## src/rtl/medio_sumador_if.sv

```systemverilog
`default_nettype none
// ============================================================================
//  Module      : medio_sumador_if
//  Description : Operand/result handshake bundle for the lane-parallel half
//                adder. The master drives the operands and accepts results.
//                The slave (the adder) returns ready and the registered results.
//  Revision    : 1.0 - initial release
// ============================================================================
interface medio_sumador_if #(
  parameter int WIDTH = 1
);
  logic [WIDTH-1:0] A;
  logic [WIDTH-1:0] B;
  logic             in_valid;
  logic             in_ready;
  logic [WIDTH-1:0] Suma;
  logic [WIDTH-1:0] Carry;
  logic             out_valid;
  logic             out_ready;

  modport master (
    output A, B, in_valid, out_ready,
    input  in_ready, Suma, Carry, out_valid
  );

  modport slave (
    input  A, B, in_valid, out_ready,
    output in_ready, Suma, Carry, out_valid
  );
endinterface
`default_nettype wire

```

## src/rtl/medio_sumador_cell.sv

```systemverilog
`default_nettype none
// ============================================================================
//  Module      : half_adder_cell
//  Description : Purely combinational 1-bit half adder (s = a ^ b, c = a & b).
//  Revision    : 1.0 - initial release
// ============================================================================
module half_adder_cell (
  input  wire logic i_a,
  input  wire logic i_b,
  output logic      o_s,
  output logic      o_c
);
  assign o_s = i_a ^ i_b;
  assign o_c = i_a & i_b;
endmodule
`default_nettype wire

```

## src/rtl/medio_sumador.sv

```systemverilog
`default_nettype none
// ============================================================================
//  Module      : medio_sumador
//  Description : Registered, lane-parallel half adder with a valid/ready
//                handshake. WIDTH independent lanes, no carry between lanes,
//                one output register giving a latency of exactly one cycle.
//  Revision    : 1.0 - initial release
// ============================================================================
module medio_sumador #(
  parameter int WIDTH = 1
) (
  input  wire logic      clk,
  input  wire logic      rst_n,
  medio_sumador_if.slave bus
);
  logic [WIDTH-1:0] w_suma;
  logic [WIDTH-1:0] w_carry;
  logic             w_accept;
  logic [WIDTH-1:0] r_suma;
  logic [WIDTH-1:0] r_carry;
  logic             r_valid;

  // One independent cell per lane; carries stay inside their own lane.
  for (genvar gi = 0; gi < WIDTH; gi++) begin : g_lane
    half_adder_cell u_cell (
      .i_a (bus.A[gi]),
      .i_b (bus.B[gi]),
      .o_s (w_suma[gi]),
      .o_c (w_carry[gi])
    );
  end

  // Ready only depends on the output register state, never on in_valid.
  assign bus.in_ready = !r_valid || bus.out_ready;
  assign w_accept     = bus.in_valid && bus.in_ready;

  // Output register: load on accept, drop valid on drain, otherwise hold.
  // Operands are only sampled on accept, so X on idle inputs cannot leak.
  always_ff @(posedge clk or negedge rst_n) begin
    if (!rst_n) begin
      r_suma  <= '0;
      r_carry <= '0;
      r_valid <= 1'b0;
    end else if (w_accept) begin
      r_suma  <= w_suma;
      r_carry <= w_carry;
      r_valid <= 1'b1;
    end else if (bus.out_ready) begin
      r_valid <= 1'b0;
    end
  end

  assign bus.Suma      = r_suma;
  assign bus.Carry     = r_carry;
  assign bus.out_valid = r_valid;
endmodule
`default_nettype wire

```

## src/flat_wrapper.sv

```systemverilog
// flat-port wrapper written by rule: the top's interface ports become plain ports
module medio_sumador_flat 
#(
  parameter int WIDTH = 1
)
  (clk, rst_n, bus_A, bus_B, bus_in_valid, bus_out_ready, bus_in_ready, bus_Suma, bus_Carry, bus_out_valid);
  medio_sumador_if #(.WIDTH(WIDTH)) bus_i ();
  input  wire logic clk;
  input  wire logic rst_n;
  input wire logic [$bits(bus_i.A)-1:0] bus_A;
  input wire logic [$bits(bus_i.B)-1:0] bus_B;
  input wire logic [$bits(bus_i.in_valid)-1:0] bus_in_valid;
  input wire logic [$bits(bus_i.out_ready)-1:0] bus_out_ready;
  output wire logic [$bits(bus_i.in_ready)-1:0] bus_in_ready;
  output wire logic [$bits(bus_i.Suma)-1:0] bus_Suma;
  output wire logic [$bits(bus_i.Carry)-1:0] bus_Carry;
  output wire logic [$bits(bus_i.out_valid)-1:0] bus_out_valid;
  assign bus_i.A = bus_A;
  assign bus_i.B = bus_B;
  assign bus_i.in_valid = bus_in_valid;
  assign bus_i.out_ready = bus_out_ready;
  assign bus_in_ready = bus_i.in_ready;
  assign bus_Suma = bus_i.Suma;
  assign bus_Carry = bus_i.Carry;
  assign bus_out_valid = bus_i.out_valid;
  medio_sumador #(.WIDTH(WIDTH)) u_core (.clk(clk), .rst_n(rst_n), .bus(bus_i));
endmodule
```

## config.mk

```make
export PLATFORM = ihp-sg13g2
export DESIGN_NAME = medio_sumador_flat
export DESIGN_NICKNAME = d
export VERILOG_FILES = /design/src/rtl/medio_sumador_if.sv /design/src/rtl/medio_sumador_cell.sv /design/src/rtl/medio_sumador.sv /design/src/flat_wrapper.sv
export SDC_FILE = /design/constraint.sdc
export NUM_CORES = 1
export LEC_CHECK = 0
export BUFFER_PORTS_ARGS = -buffer_cell sg13g2_buf_2
export CAP_MARGIN = 20
export CORE_AREA = 20 20 83 86
export CTS_CLUSTER_DIAMETER = 120
export DETAILED_ROUTE_END_ITERATION = 12
export DIE_AREA = 0 0 103 106
export SLEW_MARGIN = 20
export SYNTH_ARGS = -nofsm -noshare
export SYNTH_HDL_FRONTEND = slang
export SYNTH_SLANG_ARGS = --single-unit
```

## constraint.sdc

```tcl
create_clock -name clk -period 0.8 [get_ports clk]
set_input_delay 0.08 -clock clk [delete_from_list [all_inputs] [get_ports clk]]
set_output_delay 0.08 -clock clk [all_outputs]
set_load 0.02 [all_outputs]
```

### After elaboration in Yosys (flattened, before gate mapping)

Index checks and enable logic that the tools add are counted.

| word-level totals | value |
|---|---|
| bits in registers | 3 |
| input bits | 6 |
| word-level logic and storage cells | 11 |
| output and inout port bits | 4 |

| cells by class | value |
|---|---|
| bitwise logic cells | 2 |
| reduce and logical (&&, ||, !) cells | 4 |
| muxes and demuxes | 2 |

Operator list:

| kind | count |
|---|---|
| 1-bit 2-to-1 mux | 2 |
| 2-bit nonzero test | 1 |
| 1-bit bitwise AND | 1 |
| 1-bit logical AND | 1 |
| 1-bit logical NOT | 1 |
| 1-bit logical OR | 1 |
| 1-bit bitwise XOR | 1 |

### Depth between registers and ports, before layout

Gate-level depths: netlist (run 1).

| depth | value |
|---|---|
| depth after elaboration | 4 |
| depth in mapped cells | 3 |
| depth with buffers taken out | 3 |

### Hierarchy

Synthesis (run 1) repeated with hierarchy kept, for this count alone.

| second synthesis, totals | value |
|---|---|
| cell total of the unflattened synthesis | 10 |
| area, all modules | 241.3 um^2 |

Modules (own cells, without submodules):

| module | cells an instance | area each (um^2) | times used | seq. area each (um^2) |
|---|---|---|---|---|
| medio_sumador | 8 | 217.7 | 1 | 147.0 |
| half_adder_cell | 2 | 23.6 | 1 | 0.0 |

### Worst setup path before layout (run 1)

No wires, ideal clock.

| timing | value |
|---|---|
| path kind | register -> register |
| start | register u_core.r_valid, in the netlist u_core.bus.out_valid |
| end | register u_core.r_carry, in the netlist u_core.bus.Carry |
| path slack | 111 ps |
| cell stages (with the launch flop) | 4 |
| data required time | 678 ps |
| library setup time | 122 ps |
| period minus slack after synthesis | 689 ps |
| path buffers | 0 |
| arrival | 567 ps |
| cell sequence | dfrbpq_1 nand2b_2 nand2_2 mux2_1 |

| between the ends | value |
|---|---|
| cells in the longest elaborated chain, start to end | 3 |

Ends and longest elaborated chain:

| element | RTL line | text |
|---|---|---|
| start, declared | medio_sumador.sv:21 | `logic r_valid;` |
| start signal, assigned | medio_sumador.sv:43 | `r_valid <= 1'b0;` |
| start signal, assigned | medio_sumador.sv:47 | `r_valid <= 1'b1;` |
| start signal, assigned | medio_sumador.sv:49 | `r_valid <= 1'b0;` |
| 1-bit logical NOT | medio_sumador.sv:34 | `assign bus.in_ready = !r_valid \|\| bus.out_ready;` |
| 1-bit logical OR | medio_sumador.sv:34 |  |
| via bus_in_ready | flat_wrapper.sv:14 | `output wire logic [$bits(bus_i.in_ready)-1:0] bus_in_ready;` |
| 1-bit logical AND | medio_sumador.sv:35 | `assign w_accept = bus.in_valid && bus.in_ready;` |
| end signal, assigned | medio_sumador.sv:46 | `r_carry <= w_carry;` |
| end, declared | medio_sumador.sv:20 | `logic [WIDTH-1:0] r_carry;` |

The timed path passes the listed nets, and every way through them passes these cells.
A chain may end at the register's enable or synchronous reset.

### Final worst setup path (run 1)

| timing | value |
|---|---|
| start | register u_core.r_valid, in the netlist u_core.bus.out_valid |
| end | output port bus_in_ready |

| between the ends | value |
|---|---|
| cells in the longest elaborated chain, start to end | 2 |

Ends and longest elaborated chain:

| element | RTL line |
|---|---|
| 1-bit logical NOT | medio_sumador.sv:34 |
| 1-bit logical OR | medio_sumador.sv:34 |
| end, declared | flat_wrapper.sv:14 |

Every way passes these cells.

==> load_flow_metrics.sql, run 1 <==
INSERT INTO impl_metrics (metric_group, metric, value, unit) VALUES
('sta', 'worst_slew_pin_slew', '64.96', 'ps'),
('finish', 'layout_commonest_cell', 'sg13g2_buf_2', ''),
('power', 'internal-power', '0.0003320', 'W'),
('route', 'firstDrtPassIters', '2', ''),
('finish', 'final_nets', '30', ''),
('place', 'buffer_ports.inserted', '9', ''),
('setup_path', 'worst_ep_arrival_time', '510', 'ps'),
('finish', 'ant_cells', '0', ''),
('global_routing', 'grt_pass1_wl', '835', 'um'),
('clocking', 'cts_h_tree_depth', '1', ''),
('floorplanning', 'die-height', '106', 'um'),
('clocking', 'cts_root_buf', 'sg13g2_buf_2', ''),
('clocking', 'ctsLongestPathBuffers', '2', ''),
('clocking', 'cts.repair_timing.setup_buffer_count', '0', ''),
('floorplanning', 'taps_inserted', '0', ''),
('clocking', 'hold_buffers', '0', ''),
('synth', 'synth_comb_area_leader', 'simple AND/OR/NAND/NOR gates', ''),
('hold_path', 'holdPathEnd', 'u_core.bus.out_valid', ''),
('setup_path', 'crit_path_max_incr_delay', '190', 'ps'),
('route', 'detail-route-antenna-nets', '0', ''),
('route', 'route.detailed.drc', '0', ''),
('sta', 'fin_tns_setup', '0', 'ps'),
('hold_path', 'timing.hold.worst.start', 'bus_in_valid', ''),
('synth', 'netlist_instances', '10', ''),
('hold_path', 'hold_path.class', 'in -> reg', ''),
('synth', 'synth_seq_area_share', '60.90', '%'),
('power', 'p_leak', '212.8', 'nW'),
('global_routing', 'grt_antenna_before_repair', '0', ''),
('finish', 'most-common-layout-cells', 'sg13g2_buf_2, sg13g2_dfrbpq_1, sg13g2_mux2_1', ''),
('setup_path', 'maximum_fanout_along_the_worst_path', '3', ''),
('clocking', 'cts_num_sinks', '3', ''),
('floorplanning', 'die_area', '10920', 'um^2'),
('sta', 'grt_setup_unrepaired', 'no', ''),
('place', 'routabilityCongestion', '0.5255', ''),
('setup_path', 'capturing_point_of_the_worst_reg2reg_path', 'u_core.bus.Carry', ''),
('global_routing', 'grt_remaining_overflow', '0', ''),
('clocking', 'cts_tree', 'done', ''),
('sta', 'period_minus_slack', '591.2', 'ps'),
('synth', 'seq_cells_post_synth', '3', ''),
('finish', 'final_layout_size_suffix_gt1_share', '60.87', '%'),
('route', 'dr.first_iter.drc_count', '22', ''),
('sta', 'finalHoldViolations', '0', ''),
('route', 'route.vias.total', '108', ''),
('route', 'routedWlPerCell', '27.39', 'um'),
('power', 'power.density_cell_area', '1175', 'nW/um^2'),
('outcome', 'run_status', 'complete, no violations', ''),
('flow_run', 'maxCapViolCount', '0', ''),
('route', 'routed_wirelength', '630', 'um'),
('setup_path', 'timing.rr.start', 'u_core.bus.out_valid', ''),
('power', 'p_switching', '0.00008558', 'W'),
('floorplanning', 'floorplan.initialDensity', '6.394', '%'),
('synth', 'synthesized_cell_area', '241.3', 'um^2'),
('setup_path', 'critPathLaunch', 'u_core.bus.out_valid', ''),
('power', 'seq_power_share', '54.6', '%'),
('sta', 'finalClockSkew', '1.707', 'ps'),
('synth', 'ys_types', '7', ''),
('synth', 'synth-xor-area-share', '6.015', '%'),
('power', 'clock_power_share', '30.3', '%'),
('power', 'switching_share', '20.48', '%'),
('clocking', 'worstSkewPairLatency', '140', 'ps'),
('floorplanning', 'io_pins', '10', ''),
('setup_path', 'crit_type', 'reg -> out', ''),
('sta', 'slew_violations', '0', ''),
('global_routing', 'grt_max_degree', '4', ''),
('setup_path', 'path_cells', 'nand2b_2 -> buf_2', ''),
('floorplanning', 'design.core.area', '3774', 'um^2'),
('floorplanning', 'floorplan.die.width', '103', 'um'),
('global_routing', 'grt_pass1_vias', '122', ''),
('synth', 'synth_simple_gate_area_share', '18.05', '%'),
('power', 'irDropWorstVdd', '0.0003446', 'V'),
('setup_path', 'ff2ff_setup_slack', '220', 'ps');
[metrics by stage]
step                      utilization, %  area (um^2)  hold slack, ps  setup WS (ps)  std cells
after floorplan                        -        241.3           176.8          110.9         10
after global placement             8.558        323.0           256.3          226.8         19
after detailed placement           8.558        323.0           257.6          216.0         19
after CTS                          9.423        355.6           112.9          207.6         23
after global routing               9.423        355.6           113.6          170.8         23
final                              9.423        355.6           113.4          208.8         23
[flip-flops by register name (all words and copies together) (netlist names)]
signal                flops
u_core.bus.Carry          1
u_core.bus.Suma           1
u_core.bus.out_valid      1
[power groups by stage]
stage	Clock, W	Sequential (W)	Combinational (W)
finish	0.000127	0.000228	0.0000631
global route	0.000142	0.000230	0.0000674
CTS	0.000129	0.000229	0.0000637
detailed placement	0	0.000230	0.0000636
global placement	0	0.000231	0.0000626
floorplan	0	0.000241	0.0000217
[critical path, delay by kind of cell (launching register included)]
family	cells	cell delay [ps]
flip-flops	1	190
buffers and inverters	1	120
AND/OR/NAND/NOR	1	70
[cell usage after synthesis]
cell type | number | area [um^2]
sg13g2_and2_1 | 1 | 9.072
sg13g2_dfrbpq_1 | 3 | 147.0
sg13g2_mux2_1 | 2 | 36.29
sg13g2_nand2_2 | 1 | 10.89
sg13g2_nand2b_1 | 1 | 9.072
sg13g2_nand2b_2 | 1 | 14.52
sg13g2_xor2_1 | 1 | 14.52
[worst max-delay path by stage]
stage | cells after the start | to | slack (ps)
final | 2 | bus_in_ready | 210
after global routing | 2 | bus_in_ready | 170
after CTS | 2 | bus_in_ready | 210
after detailed placement | 4 | u_core.bus.Suma | 220
after global placement | 4 | u_core.bus.Carry | 230
after floorplan | 3 | u_core.bus.Carry | 110
[layout make-up]
class	count	area (um^2)
Fill cell	295	3418
Sequential cell	3	147.0
Multi-Input combinational cell	7	94.35
Timing Repair Buffer	9	81.65
Clock buffer	3	27.22
Clock inverter	1	5.443
[metal layers]
layer / GRT usage (%) / wire (um) / up-vias
Metal4: 0 / 0 / 0
Metal3: 1.942 / 436 / 0
Metal2: 1.517 / 193 / 47
Metal5: 0 / 0 / -
Metal1: - / - / 61
[logic make-up (layout without fill, tap and decap cells)]
kind of cell / count (synthesis) / count (layout)
XOR/XNOR: 1 / 1
flip-flops: 3 / 3
multiplexers: 2 / 2
buffers and inverters: 0 / 13
AND/OR/NAND/NOR: 4 / 4
Power figures use the tool's default switching activity.
==> run 2: changes to the inputs <==
--- a/config.mk
+++ b/config.mk
@@ -5,6 +5,7 @@
 export SDC_FILE = /design/constraint.sdc
 export NUM_CORES = 1
 export LEC_CHECK = 0
+export ABC_AREA = 1
 export BUFFER_PORTS_ARGS = -buffer_cell sg13g2_buf_2
 export CAP_MARGIN = 20
 export CORE_AREA = 20 20 83 86
==> load_flow_metrics.sql, run 2 <==
INSERT INTO impl_metrics (metric_group, metric, value, unit) VALUES
('outcome', 'run_status', 'complete, no violations', ''),
('setup_path', 'capturing_point_of_the_worst_reg2reg_path', 'u_core.bus.Carry', ''),
('synth', 'synth.cells.most_frequent', 'sg13g2_nand2_1, sg13g2_dfrbpq_1, sg13g2_nand2_2', ''),
('place', 'routabilityCongestion', '0.5236', ''),
('setup_path', 'ff2ff_setup_slack', '260', 'ps'),
('route', 'dr_wl_metal3', '496', 'um'),
('global_routing', 'grt_pass1_vias', '159', ''),
('floorplanning', 'die_area', '10920', 'um^2'),
('global_routing', 'grt_max_degree', '4', ''),
('setup_path', 'cp-end-kind', 'output port', ''),
('power', 'clock_power_share', '30.4', '%'),
('sta', 'finalHoldViolations', '0', ''),
('hold_path', 'hold_path.class', 'in -> async', ''),
('sta', 'period_minus_slack', '611.7', 'ps'),
('route', 'dr.first_iter.drc_count', '9', ''),
('setup_path', 'critical_path.startpoint_type', 'register', ''),
('synth', 'ys_types', '8', ''),
('synth', 'synthesized_cell_area', '275.8', 'um^2'),
('route', 'route.detailed.drc', '0', ''),
('power', 'pwr-share-comb', '14.8', '%'),
('setup_path', 'critPathLaunch', 'u_core.bus.out_valid', ''),
('power', 'p_leak', '211.0', 'nW'),
('floorplanning', 'io_pins', '10', ''),
('synth', 'seq_cells_post_synth', '3', ''),
('floorplanning', 'die-height', '106', 'um'),
('route', 'firstDrtPassIters', '4', ''),
('clocking', 'worstSkewPairLatency', '130', 'ps'),
('finish', 'most-common-layout-cells', 'sg13g2_buf_2, sg13g2_nand2_1, sg13g2_dfrbpq_1', ''),
('sta', 'fin_tns_setup', '0', 'ps'),
('synth', 'synth_ff_type', 'sg13g2_dfrbpq_1', ''),
('clocking', 'cts_root_buf', 'sg13g2_buf_2', ''),
('finish', 'area_growth_synth_to_finish', '41.45', '%'),
('global_routing', 'grt_antenna_before_repair', '0', ''),
('floorplanning', 'design.core.area', '3774', 'um^2'),
('route', 'routedLengthmetal2', '209', 'um'),
('finish', 'ant_cells', '0', ''),
('clocking', 'cts.repair_timing.setup_buffer_count', '0', ''),
('clocking', 'cts_tree', 'done', ''),
('finish', 'final_nets', '37', ''),
('sta', 'worst_relative_slew_slack', '96.94', '%'),
('clocking', 'clkTransAtPathRegs', '30', 'ps'),
('floorplanning', 'fp-row-count', '16', ''),
('synth', 'syn_avg_cell_area', '16.22', 'um^2'),
('setup_path', 'maximum_fanout_along_the_worst_path', '3', ''),
('global_routing', 'grt_pass1_wl', '1029', 'um'),
('clocking', 'inserted_clock_buffers', '3', ''),
('route', 'routed-wl-metal4', '0', 'um'),
('sta', 'finalClockSkew', '0.3278', 'ps'),
('synth', 'synthDominantAreaCellType', 'sg13g2_dfrbpq_1', ''),
('power', 'internal-power', '0.0003227', 'W'),
('clocking', 'cts_h_tree_depth', '1', ''),
('clocking', 'post_cts.resized_instances', '0', ''),
('setup_path', 'timing.rr.start', 'u_core.bus.out_valid', ''),
('sta', 'worst_slew_pin_slew', '76.71', 'ps'),
('finish', 'layout_commonest_cell', 'sg13g2_buf_2', ''),
('synth', 'synth_seq_area_share', '53.29', '%'),
('setup_path', 'number_of_cells_on_the_worst_reg_to_reg_path', '4', ''),
('route', 'detail-route-antenna-nets', '0', ''),
('place', 'detailedPlacementHpwl', '601.8', 'um'),
('power', 'power.density_cell_area', '1055', 'nW/um^2'),
('synth', 'post-synth-top-count-cell', 'sg13g2_nand2_1', ''),
('floorplanning', 'taps_inserted', '0', ''),
('route', 'route.vias.total', '149', ''),
('floorplanning', 'floorplan.initialDensity', '7.308', '%'),
('setup_path', 'cp_data_required_time', '720', 'ps'),
('synth', 'syn_nets', '23', ''),
('sta', 'fanout_violations', '0', ''),
('flow_run', 'maxCapViolCount', '0', ''),
('setup_path', 'crit_type', 'reg -> out', ''),
('power', 'seq_power_share', '54.8', '%'),
('synth', 'synth.area.top_cells', 'sg13g2_dfrbpq_1, sg13g2_nand2_1, sg13g2_nand2_2', ''),
('sta', 'grt_setup_unrepaired', 'no', ''),
('sta', 'final-setup-viol-count', '0', ''),
('clocking', 'ctsLongestPathBuffers', '2', ''),
('sta', 'fin_crit_sh', '76.46', '%'),
('clocking', 'cts_num_sinks', '3', ''),
('power', 'p_switching', '0.00008859', 'W'),
('synth', 'yosysTopAreaCellShare', '53.29', '%'),
('route', 'routedWlPerCell', '23.53', 'um'),
('finish', 'final_layout_size_suffix_gt1_share', '56.67', '%'),
('power', 'irDropWorstVdd', '0.0005838', 'V'),
('sta', 'slew_violations', '0', ''),
('synth', 'synth_warnings', '1', ''),
('global_routing', 'grt_remaining_overflow', '0', ''),
('sta', 'max_freq', '1635', 'MHz'),
('floorplanning', 'floorplan.die.width', '103', 'um'),
('synth', 'netlist_instances', '17', ''),
('route', 'routed_wirelength', '706', 'um'),
('setup_path', 'worst_ep_arrival_time', '530', 'ps'),
('place', 'buffer_ports.inserted', '9', ''),
('power', 'total_power', '0.0004115', 'W'),
('global_routing', 'grtUsageTotal', '1.050', '%'),
('power', 'switching_share', '21.53', '%'),
('clocking', 'hold_buffers', '0', ''),
('route', 'post_drt_via_cell_ratio', '4.967', '');
## run 2: area by class of cell
type                       count  area [um^2]
timing repair buffer           9        81.65
multi-input combinational     12        110.7
clock buffer                   3        27.22
sequential                     3        147.0
fill                         294         3384
inverter                       2        18.14
clock inverter                 1        5.443
## run 2: cell families (layout without fill, tap and decap cells)
group	after synthesis	count (layout)	share of synthesized area, %
AO/OA/AOI/OAI	1	1	5.263
XOR/XNOR	1	1	5.263
buffers and inverters	2	15	6.579
flip-flops	3	3	53.29
AND/OR/NAND/NOR	10	10	29.61
## run 2: worst max-delay path by stage
stage / end / slack, ps / depth (start not counted)
2_1_floorplan: u_core.bus.Carry / 180 / 4
3_3_place_gp: u_core.bus.Carry / 290 / 4
3_5_place_dp: u_core.bus.Carry / 260 / 4
4_1_cts: bus_in_ready / 180 / 2
5_1_grt: bus_in_ready / 140 / 2
6_report: bus_in_ready / 190 / 2
## run 2: metrics by stage
step / cells / cell area (um^2) / hold slack, ps / utilization (%) / setup WS [ps]
floorplan: 17 / 275.8 / 177.0 / - / 180.7
finish: 30 / 390.1 / 130.5 / 10.34 / 188.3
CTS: 30 / 390.1 / 131.8 / 10.34 / 177.0
global placement: 26 / 357.4 / 273.4 / 9.471 / 289.7
global route: 30 / 390.1 / 126.3 / 10.34 / 139.1
detailed placement: 26 / 357.4 / 274.7 / 9.471 / 261.4
## run 2: critical path: stages (launching register included)
cell             delay (ps)
sg13g2_dfrbpq_1         210
sg13g2_nand2_2           80
sg13g2_buf_2            110
## run 2: power by group through the flow
stage | clock, W | combinational (W) | sequential, W
after floorplan | 0 | 0.0000203 | 0.000236
after global placement | 0 | 0.0000601 | 0.000227
after detailed placement | 0 | 0.0000621 | 0.000227
after CTS | 0.000130 | 0.0000623 | 0.000225
after global routing | 0.000143 | 0.0000669 | 0.000226
final | 0.000125 | 0.0000608 | 0.000226
## run 2: layer usage
metal	vias up	global-route usage (%)	share of wire [%]
Metal5	-	0	0
Metal4	0	0	0
Metal3	0	2.370	70
Metal2	69	1.701	30
Metal1	80	-	-
